**config.mk**
```make
export PLATFORM = asap7
export DESIGN_NAME = tmr_mc_flat
export DESIGN_NICKNAME = d
export VERILOG_FILES = /design/src/rtl/tmr_mc_pkg.sv /design/src/rtl/tmr_mc_if.sv /design/src/rtl/tmr_mc_ch.sv /design/src/rtl/tmr_mc.sv /design/src/flat_wrapper.sv
export SDC_FILE = /design/constraint.sdc
export NUM_CORES = 1
export LEC_CHECK = 0
export BUFFER_PORTS_ARGS = -buffer_cell BUFx2_ASAP7_75t_R
export CAP_MARGIN = 20
export CORE_MARGIN = 1
export CORE_UTILIZATION = 33
export CORNER = BC
export CTS_BUF_LIST = BUFx16f_ASAP7_75t_R
export CTS_CLUSTER_DIAMETER = 8
export DETAILED_ROUTE_END_ITERATION = 7
export PLACE_DENSITY = 0.52
export SLEW_MARGIN = 40
export SYNTH_ARGS = -nofsm -noshare
export SYNTH_HDL_FRONTEND = slang
export SYNTH_SLANG_ARGS = --single-unit
```
**constraint.sdc**
```tcl
# times in ps, capacitances in fF
create_clock -name clk -period 272 [get_ports clk]
set_input_delay 27.2 -clock clk [delete_from_list [all_inputs] [get_ports clk]]
set_output_delay 27.2 -clock clk [all_outputs]
set_load 2 [all_outputs]
```
**src/rtl/tmr_mc_pkg.sv**
```systemverilog
// Shared definitions for the tmr_mc multi-channel timer: register map,
// control-register layout and interrupt bit placement.
package tmr_mc_pkg;

    localparam logic [5:0] TMR_MC_CR   = 6'h00;
    localparam logic [5:0] TMR_MC_PSC  = 6'h04;
    localparam logic [5:0] TMR_MC_TOP  = 6'h08;
    localparam logic [5:0] TMR_MC_CNT  = 6'h0C;
    localparam logic [5:0] TMR_MC_IR   = 6'h10;
    localparam logic [5:0] TMR_MC_IE   = 6'h14;
    localparam logic [5:0] TMR_MC_POL  = 6'h18;
    localparam logic [5:0] TMR_MC_CAP  = 6'h1C;
    localparam logic [5:0] TMR_MC_CMP0 = 6'h20;

    typedef struct packed {
        logic os;
        logic ex;
        logic en;
    } cr_t;

    // IR/IE layout: bit 0 overflow, bits ch_n..1 compare, bit ch_n+1 capture
    function automatic int ir_cmp_idx(input int ch);
        return 1 + ch;
    endfunction

    function automatic int ir_cap_idx(input int ch_n);
        return ch_n + 1;
    endfunction

    function automatic int ir_width(input int ch_n);
        return ch_n + 2;
    endfunction

endpackage

```
**src/rtl/tmr_mc_if.sv**
```systemverilog
// Simple my_periph register bus: single-cycle writes, combinational reads.
interface tmr_mc_if;
    logic [5:0]  addr;
    logic        we;
    logic [31:0] wd;
    logic [31:0] rd;

    modport master (output addr, we, wd, input rd);
    modport slave  (input addr, we, wd, output rd);
endinterface

```
**src/rtl/tmr_mc_ch.sv**
```systemverilog
// One compare channel: CMP register, match detect and registered
// polarity-adjusted PWM output.
module tmr_mc_ch #(
    parameter int tmr_w = 16
) (
    input  logic             clk,
    input  logic             rstn,
    input  logic             cmp_we,
    input  logic [tmr_w-1:0] wd,
    input  logic [tmr_w-1:0] cnt,
    input  logic             tick,
    input  logic             pol,
    output logic [tmr_w-1:0] cmp,
    output logic             match,
    output logic             out
);

    assign match = tick && (cnt == cmp);

    // NOTE: sequential state uses non-blocking assignments so every flop
    // samples pre-edge values regardless of process ordering.
    always_ff @(posedge clk or negedge rstn) begin
        if (!rstn) begin
            cmp <= '0;
            out <= 1'b0;
        end else begin
            if (cmp_we) cmp <= wd;
            out <= (cnt < cmp) ^ pol;
        end
    end

endmodule

```
**src/rtl/tmr_mc.sv**
```systemverilog
// Multi-channel PWM/compare timer with shared prescaled up-counter.
// Define TMR_MC_CAPTURE_EN to build the tmr_in capture register.
module tmr_mc
    import tmr_mc_pkg::*;
#(
    parameter int tmr_w = 16,
    parameter int psc_w = 8,
    parameter int ch_n  = 4
) (
    input  logic            clk,
    input  logic            rstn,
    tmr_mc_if.slave         bus,
    output logic            irq,
    input  logic            tmr_in,
    output logic [ch_n-1:0] tmr_out
);

    localparam int IR_W  = ir_width(ch_n);
    localparam int CAP_B = ir_cap_idx(ch_n);

    cr_t              cr;
    logic [psc_w-1:0] psc, pc;
    logic [tmr_w-1:0] top, cnt, cap;
    logic [IR_W-1:0]  ir, ie, ir_set, ir_clr, ie_mask;
    logic [ch_n-1:0]  pol, match, cmp_we;
    logic [tmr_w-1:0] cmp_q [ch_n];
    logic [2:0]       sync;
    logic             rise, src, tick, wrap, cap_evt;
    logic             wr_cr, wr_psc, wr_top, wr_cnt, wr_ir, wr_ie, wr_pol;
    logic [3:0]       word;
    logic             unused;

    assign word   = bus.addr[5:2];
    assign unused = ^{bus.addr[1:0], bus.wd};

    assign wr_cr  = bus.we && (word == TMR_MC_CR[5:2]);
    assign wr_psc = bus.we && (word == TMR_MC_PSC[5:2]);
    assign wr_top = bus.we && (word == TMR_MC_TOP[5:2]);
    assign wr_cnt = bus.we && (word == TMR_MC_CNT[5:2]);
    assign wr_ir  = bus.we && (word == TMR_MC_IR[5:2]);
    assign wr_ie  = bus.we && (word == TMR_MC_IE[5:2]);
    assign wr_pol = bus.we && (word == TMR_MC_POL[5:2]);

    always_comb begin
        cmp_we = '0;
        for (int i = 0; i < ch_n; i++)
            cmp_we[i] = bus.we && (word == TMR_MC_CMP0[5:2] + 4'(i));
    end

    // sync[1] is the synchroniser output; rise is registered one cycle later
    always_ff @(posedge clk or negedge rstn) begin
        if (!rstn) begin
            sync <= '0;
            rise <= 1'b0;
        end else begin
            sync <= {sync[1:0], tmr_in};
            rise <= sync[1] & ~sync[2];
        end
    end

    assign src  = cr.ex ? rise : 1'b1;
    assign tick = cr.en && src && (pc == psc);
    assign wrap = tick && (cnt == top);

    always_ff @(posedge clk or negedge rstn) begin
        if (!rstn) begin
            cnt <= '0;
            pc  <= '0;
        end else if (!cr.en) begin
            cnt <= '0;
            pc  <= '0;
        end else if (wr_cnt) begin
            cnt <= bus.wd[tmr_w-1:0];
            pc  <= '0;
        end else begin
            if (src)  pc  <= (pc == psc) ? '0 : pc + psc_w'(1);
            // cnt above top runs on and wraps naturally without flagging overflow
            if (tick) cnt <= wrap ? '0 : cnt + tmr_w'(1);
        end
    end

    always_ff @(posedge clk or negedge rstn) begin
        if (!rstn) begin
            cr  <= '0;
            psc <= '0;
            top <= '1;
            ie  <= '0;
            pol <= '0;
        end else begin
            if (wr_cr)             cr     <= cr_t'(bus.wd[2:0]);
            else if (wrap && cr.os) cr.en <= 1'b0;
            if (wr_psc) psc <= bus.wd[psc_w-1:0];
            if (wr_top) top <= bus.wd[tmr_w-1:0];
            if (wr_ie)  ie  <= bus.wd[IR_W-1:0] & ie_mask;
            if (wr_pol) pol <= bus.wd[ch_n-1:0];
        end
    end

`ifdef TMR_MC_CAPTURE_EN
    assign cap_evt = rise & ~cr.ex;
    assign ie_mask = '1;

    always_ff @(posedge clk or negedge rstn) begin
        if (!rstn)        cap <= '0;
        else if (cap_evt) cap <= cnt;
    end
`else
    assign cap_evt = 1'b0;
    assign cap     = '0;
    assign ie_mask = ~(IR_W'(1) << CAP_B);
`endif

    assign ir_set = {cap_evt, match, wrap};
    assign ir_clr = wr_ir ? bus.wd[IR_W-1:0] : '0;

    // A hardware set in the same cycle as a software clear must win
    always_ff @(posedge clk or negedge rstn) begin
        if (!rstn) begin
            ir  <= '0;
            irq <= 1'b0;
        end else begin
            ir  <= (ir & ~ir_clr) | ir_set;
            irq <= |(ir & ie);
        end
    end

    for (genvar i = 0; i < ch_n; i++) begin : g_ch
        tmr_mc_ch #(.tmr_w(tmr_w)) u_ch (
            .clk    (clk),
            .rstn   (rstn),
            .cmp_we (cmp_we[i]),
            .wd     (bus.wd[tmr_w-1:0]),
            .cnt    (cnt),
            .tick   (tick),
            .pol    (pol[i]),
            .cmp    (cmp_q[i]),
            .match  (match[i]),
            .out    (tmr_out[i])
        );
    end

    always_comb begin
        bus.rd = '0;
        case (word)
            TMR_MC_CR[5:2]:  bus.rd = 32'(cr);
            TMR_MC_PSC[5:2]: bus.rd = 32'(psc);
            TMR_MC_TOP[5:2]: bus.rd = 32'(top);
            TMR_MC_CNT[5:2]: bus.rd = 32'(cnt);
            TMR_MC_IR[5:2]:  bus.rd = 32'(ir);
            TMR_MC_IE[5:2]:  bus.rd = 32'(ie);
            TMR_MC_POL[5:2]: bus.rd = 32'(pol);
            TMR_MC_CAP[5:2]: bus.rd = 32'(cap);
            default: begin
                for (int i = 0; i < ch_n; i++)
                    if (word == TMR_MC_CMP0[5:2] + 4'(i)) bus.rd = 32'(cmp_q[i]);
            end
        endcase
    end

endmodule

```
**src/flat_wrapper.sv**
```systemverilog
// flat-port wrapper written by rule: the top's interface ports become plain ports
module tmr_mc_flat import tmr_mc_pkg::*;
#(
    parameter int tmr_w = 16,
    parameter int psc_w = 8,
    parameter int ch_n  = 4
)
  (clk, rstn, irq, tmr_in, tmr_out, bus_addr, bus_we, bus_wd, bus_rd);
  tmr_mc_if bus_i ();
  input  logic clk;
  input  logic rstn;
  output logic irq;
  input  logic tmr_in;
  output logic [ch_n-1:0] tmr_out;
  input wire logic [$bits(bus_i.addr)-1:0] bus_addr;
  input wire logic [$bits(bus_i.we)-1:0] bus_we;
  input wire logic [$bits(bus_i.wd)-1:0] bus_wd;
  output wire logic [$bits(bus_i.rd)-1:0] bus_rd;
  assign bus_i.addr = bus_addr;
  assign bus_i.we = bus_we;
  assign bus_i.wd = bus_wd;
  assign bus_rd = bus_i.rd;
  tmr_mc #(.tmr_w(tmr_w), .psc_w(psc_w), .ch_n(ch_n)) u_core (.clk(clk), .rstn(rstn), .bus(bus_i), .irq(irq), .tmr_in(tmr_in), .tmr_out(tmr_out));
endmodule
```
==> impl_metrics.ini, run 1 <==
[status]
status = finished, final reports clean

[power_and_ir_drop]
p_per_area_nw_per_um2 = 25100
vdd_drop_max_uv = 7360
finalPower_uw = 4020
p_leak_uw = 0.0874

[timing]
fin_skew_ps = 7.80
setup_viol = 0
tightest_slew_ps = 119
rsz0062_at_grt = no
fin_setup_tns_ps = 0
post-route-min-period_ps = 258
maxSlewHeadroom = 0.627
fmaxAchievable_ghz = 3.88
finalHoldViolCount = 0
maxSlewViolCount = 0
finalCritPeriodShare = 0.947

[setup_path]
worst-setup-path-type = reg2out
cp_top_family = buffers and inverters
crit_chain = BUFx3, INVx1, AO32x1, OR3x1, AO21x1, BUFx2
cpPeakStageDelay_ps = 42
cpMaxStageDelayCell = DFFASRHQNx1
cp_data_arrival_time_ps = 230
critPathMaxFanout = 7
cp_num_buf_inv = 3
start_kind = flop
cp-end-kind = output port
required_ps = 245

[detailed_routing]
drc = 0
dr_total_vias = 10300
avgRoutedWirePerCell_um = 2.85
drt-vias-per-instance = 7.70
wl_m2_um = 1610
first_pass_iters = 6
dr_wl_m3_um = 1850
dr_wl_m4_um = 264
drt-initial-drc-count = 210
final_antenna_net_count = 0
routed_wl_um = 3810

[yosys]
ys_top_cells_by_area = DFFASRHQNx1, XNOR2x2, AO21x1
ys_types = 44
yosys-top-cells-count = DFFASRHQNx1, AO21x1, NOR2x1, XNOR2x2, BUFx2
netlist_instances = 977
yosys_warnings = 1
synth.largest_area_cell = DFFASRHQNx1
synthFlopType = DFFASRHQNx1
synth_top_cell_area_share = 0.376
ys_seq_area_frac = 0.376
syn_area_um2 = 140
synthMostInstantiatedCell = DFFASRHQNx1
synth-seq-cells = 139
syn_avg_cell_area_um2 = 0.144
async_flop_share = 1.00

[global_routing]
grt_pass1_wl_um = 5490
gr-total-overflow = 0
grt_usage = 0.0902
grt_pass1_vias = 8821
grt_max_degree = 53

[clocking]
clockBufferDepth = 2
cts_num_sinks = 139
cts_buffers = 17
clkTransAtPathRegs_ps = 9
htreeDepth = 4
cts_hold_buf = 19
post-cts-setup-buffers = 0
clock-root-buffer = BUFx16f
clk_latency_ps = 52
cts_tree = done
cts_resized = 0

[finish]
diodes = 0
syn_to_final_growth_pct = 14.0
drive_gt1_frac = 0.323
nNetsFinal = 1214

[floorplan]
die_area_um2 = 511
pin_count = 79
die_w_um = 22.6
start_util = 0.332
rows = 76
core_area_um2 = 422
dieHeight_um = 22.6

[run]
maxCapViolCount = 0

[hold_path]
min_path_type = in2async

[placement]
port_buffers = 44
place.gp.congestion = 0.585
dpl.hpwl_um = 2830
-- cells by family after synthesis --
logic type | share of synthesized area
simple gates | 0.196
compound gates | 0.249
flops | 0.376
buf+inv | 0.0629
xor+xnor | 0.113
fa+ha+maj | 0.00281
other cells | 0.000624
-- per-layer routing --
layer	track usage	up-vias	part of all wire
M1	-	3651	-
M2	0.221	6029	0.42
M3	0.178	531	0.49
M4	0.0200	77	0.069
M5	0.0219	0	0.022
M6	0	0	0
M7	0	-	0
-- power breakdown --
group / switching (µW) / internal [µW]
registers: 349 / 949
logic: 734 / 1030
clock network: 363 / 589
total: 1450 / 2570
-- cell usage in the layout (no fill, tap or decap), types with 11 or more instances in the layout --
cell and count:
AND2x2 29, AND3x1 23, AND4x1 15, AO21x1 105, AO22x1 14, AOI21x1 11, AOI22x1 12, BUFx16f 17
BUFx2 62, BUFx3 45, DFFASRHQNx1 139, INVx1 50, INVx2 11, NAND2x1 60, NOR2x1 89, OA211x2 15
OA21x2 43, OA222x2 11, OAI22x1 44, OR2x2 20, OR3x1 39, TIEHIx1 139, TIELOx1 16, XNOR2x2 89
-- through the flow --
step | cells | setup slack, ps | cell area (µm²) | util | hold slack, ps
6_report | 1336 | 14.4 | 160 | 0.379 | 6.62
4_1_cts | 1336 | 6.13 | 160 | 0.379 | 0.541
3_5_place_dp | 1286 | 20.7 | 152 | 0.361 | 28.5
5_1_grt | 1336 | 7.61 | 160 | 0.379 | 6.92
3_3_place_gp | 1286 | 19.6 | 152 | 0.361 | 28.4
2_1_floorplan | 1130 | 38.2 | 147 | - | 1.41
-- worst reg2reg max path, delay by kind of cell, from the launching register on --
family                     cells  stage delay (ps)
buffers and inverters          1               41
AOI/OAI and AO/OA              1               17
xor gates and xnor gates       1               27
DFF                            1               70
adders and majority gates      1               19
and+or+nand+nor                2               58
-- state kept, by name, summed over array words and instances (netlist names), 4 cells and up --
name                  flops
u_core.g_ch.u_ch.out      4
u_core.ie                 5
u_core.g_ch.u_ch.cmp     64
u_core.pc                 8
u_core.psc                8
u_core.top               16
u_core.pol                4
u_core.ir                 6
u_core.cnt               16
-- cell type report --
cell class / count / area [µm²]
clock buffer: 17 / 5.45
fill: 2110 / 262
sequential: 139 / 52.7
inverter: 49 / 2.16
timing repair buffer: 110 / 8.89
clock inverter: 14 / 0.846
multi-input combinational: 700 / 78.6
tie: 155 / 6.78
tap: 152 / 4.43
-- worst paths after layout --
kind	slack, ps	startpoint	cells past startpoint	end
worst max-delay path	14	u_core.cnt[4]	6	bus_rd[4]
worst min-delay path	7	rstn	3	u_core.g_ch[1].u_ch.cmp[14]
worst max register to register	25	u_core.cnt[6]	6	u_core.g_ch[0].u_ch.out
worst min register to register	31	u_core.sync[0]	1	u_core.sync[1]
max in group asynchronous	205	rstn	3	u_core.top[6]
min in group clk	8	bus_wd[3]	2	u_core.psc[3]
(Power assumes the default switching activity.)
==> run 2: changes to the inputs <==
--- a/config.mk
+++ b/config.mk
@@ -7,11 +7,11 @@
 export LEC_CHECK = 0
 export BUFFER_PORTS_ARGS = -buffer_cell BUFx2_ASAP7_75t_R
 export CAP_MARGIN = 20
+export CORE_ASPECT_RATIO = 1.75
 export CORE_MARGIN = 1
 export CORE_UTILIZATION = 33
 export CORNER = BC
 export CTS_BUF_LIST = BUFx16f_ASAP7_75t_R
-export CTS_CLUSTER_DIAMETER = 8
 export DETAILED_ROUTE_END_ITERATION = 7
 export PLACE_DENSITY = 0.52
 export SLEW_MARGIN = 40
==> run 2 against run 1 <==
Compared with the run above: critical path depth stayed put; sequential cell count stayed put; global-route usage is 0.62 points higher; clock skew is 0.32 ps higher; count of clock-buffer cells in the layout stayed put; clock power is 3.9% higher; worst setup slack better by 6.5 ps; critical endpoint unchanged.
==> impl_metrics.ini, run 2 (synthesis results as in run 1) <==
[floorplan]
core_area_um2 = 420
die_area_um2 = 515
rows = 100
dieHeight_um = 29.3
die_w_um = 17.6
start_util = 0.334
pin_count = 79

[setup_path]
required_ps = 245
cp_data_arrival_time_ps = 224
cpPeakStageDelay_ps = 43
crit_chain = BUFx3, INVx1, AO32x1, OR3x1, AO21x1, BUFx2
cpMaxStageDelayCell = DFFASRHQNx1
r2r_slack_ps = 28
critPathMaxFanout = 7
start_kind = flop
cp-end-kind = output port
worst-setup-path-type = reg2out

[placement]
port_buffers = 44
place.gp.congestion = 0.606
placedCellCount = 1345
dpl.hpwl_um = 3080

[detailed_routing]
drt-vias-per-instance = 7.41
drc = 0
first_pass_iters = 4
routed_wl_um = 4080
drt-initial-drc-count = 298
final_antenna_net_count = 0
dr_total_vias = 10300
avgRoutedWirePerCell_um = 2.92

[finish]
fin_cells = 1394
nNetsFinal = 1223
diodes = 0
final_cell_mix = DFFASRHQNx1, TIEHIx1, AO21x1, NOR2x1, XNOR2x2
registers.top_by_ff_count = u_core.g_ch.u_ch.cmp
drive_gt1_frac = 0.330
largest_reg_flops = 64
reg_top3 = u_core.g_ch.u_ch.cmp x64, u_core.cnt x16, u_core.top x16
syn_to_final_growth_pct = 16.1

[global_routing]
grt_pass1_wl_um = 5840
gr-total-overflow = 0
grt_usage = 0.0963
grt_pass1_vias = 9180
grt_max_degree = 33

[timing]
rsz0062_at_grt = no
maxSlewHeadroom = 0.712
fin_skew_ps = 8.12
tightest_slew_ps = 92.1
finalCritPeriodShare = 0.923
finalHoldViolCount = 0
whs_ps = 8.94
post-route-min-period_ps = 251
setup_viol = 0
fin_setup_tns_ps = 0
fmaxAchievable_ghz = 3.98
maxSlewViolCount = 0

[power_and_ir_drop]
p_per_area_nw_per_um2 = 25200
vdd_drop_max_uv = 9700
p_leak_uw = 0.0892

[clocking]
cts_num_sinks = 139
htreeDepth = 4
clkTransAtPathRegs_ps = 11
clock-root-buffer = BUFx16f
cts_resized = 0
cts_buffers = 17
clk_latency_ps = 50
cts_tree = done
clockBufferDepth = 2

[run]
maxCapViolCount = 0

[status]
status = finished, final reports clean

[hold_path]
min_path_type = in2reg
run 2: cell types whose count changed in the layout (fill, tap and decap cells not counted), sizes merged:
cell	before	now
BUF	127	136
INV	63	64
run 2: what timing repair did:
action	4_1_cts	5_1_grt
hold buffers	17	0
hold endpoints to repair	67	0
setup buffers	0	0
run 2: worst paths after layout:
check / cells after the start / endpoint / start
worst min-delay path: 2 / u_core.ie[3] / bus_wd[3]
worst max register to register: 7 / u_core.cnt[12] / u_core.psc[2]
worst max-delay path: 6 / bus_rd[4] / u_core.cnt[4]
min in group asynchronous: 3 / u_core.cnt[2] / rstn
max in group asynchronous: 5 / u_core.pc[7] / rstn
worst min register to register: 1 / u_core.sync[1] / u_core.sync[0]
run 2: where the power goes:
part / internal, µW / switching [µW]
clock network: 598 / 391
registers: 949 / 329
logic: 1060 / 776
run 2: metrics by stage:
stage	worst slack, ps	cell area [µm²]	power (µW)	util
global placement	32.2	155	3100	0.369
finish	20.9	163	4100	0.388
CTS	15.6	163	4110	0.388
global route	15.8	163	4220	0.388
floorplan	38.2	147	2820	-
detailed placement	31.1	155	3110	0.369
run 2: critical path: cells and delay by family (launching register included):
| family | cells | cell delay (ps) |
|---|---|---|
| flip-flops | 1 | 43 |
| AND/OR/NAND/NOR | 1 | 19 |
| AO/OA/AOI/OAI | 2 | 49 |
| buffers and inverters | 3 | 65 |
run 2: layer usage:
layer	wire length [µm]	part of all wire	track usage
M2	1390	0.34	0.188
M3	2390	0.59	0.231
M4	198	0.049	0.0167
M5	104	0.026	0.0260
M6	0	0	0
M7	0	0	0
run 2: area by class of cell:
| type | count | area [µm²] |
|---|---|---|
| clock buffers | 17 | 5.45 |
| clock inverters | 15 | 1.17 |
| fillers | 2140 | 257 |
| inverters | 49 | 2.16 |
| multi-input cells | 700 | 78.6 |
| flip-flops and latches | 139 | 52.7 |
| well taps | 200 | 5.83 |
| tie cells | 155 | 6.78 |
| repair buffers | 119 | 10.1 |
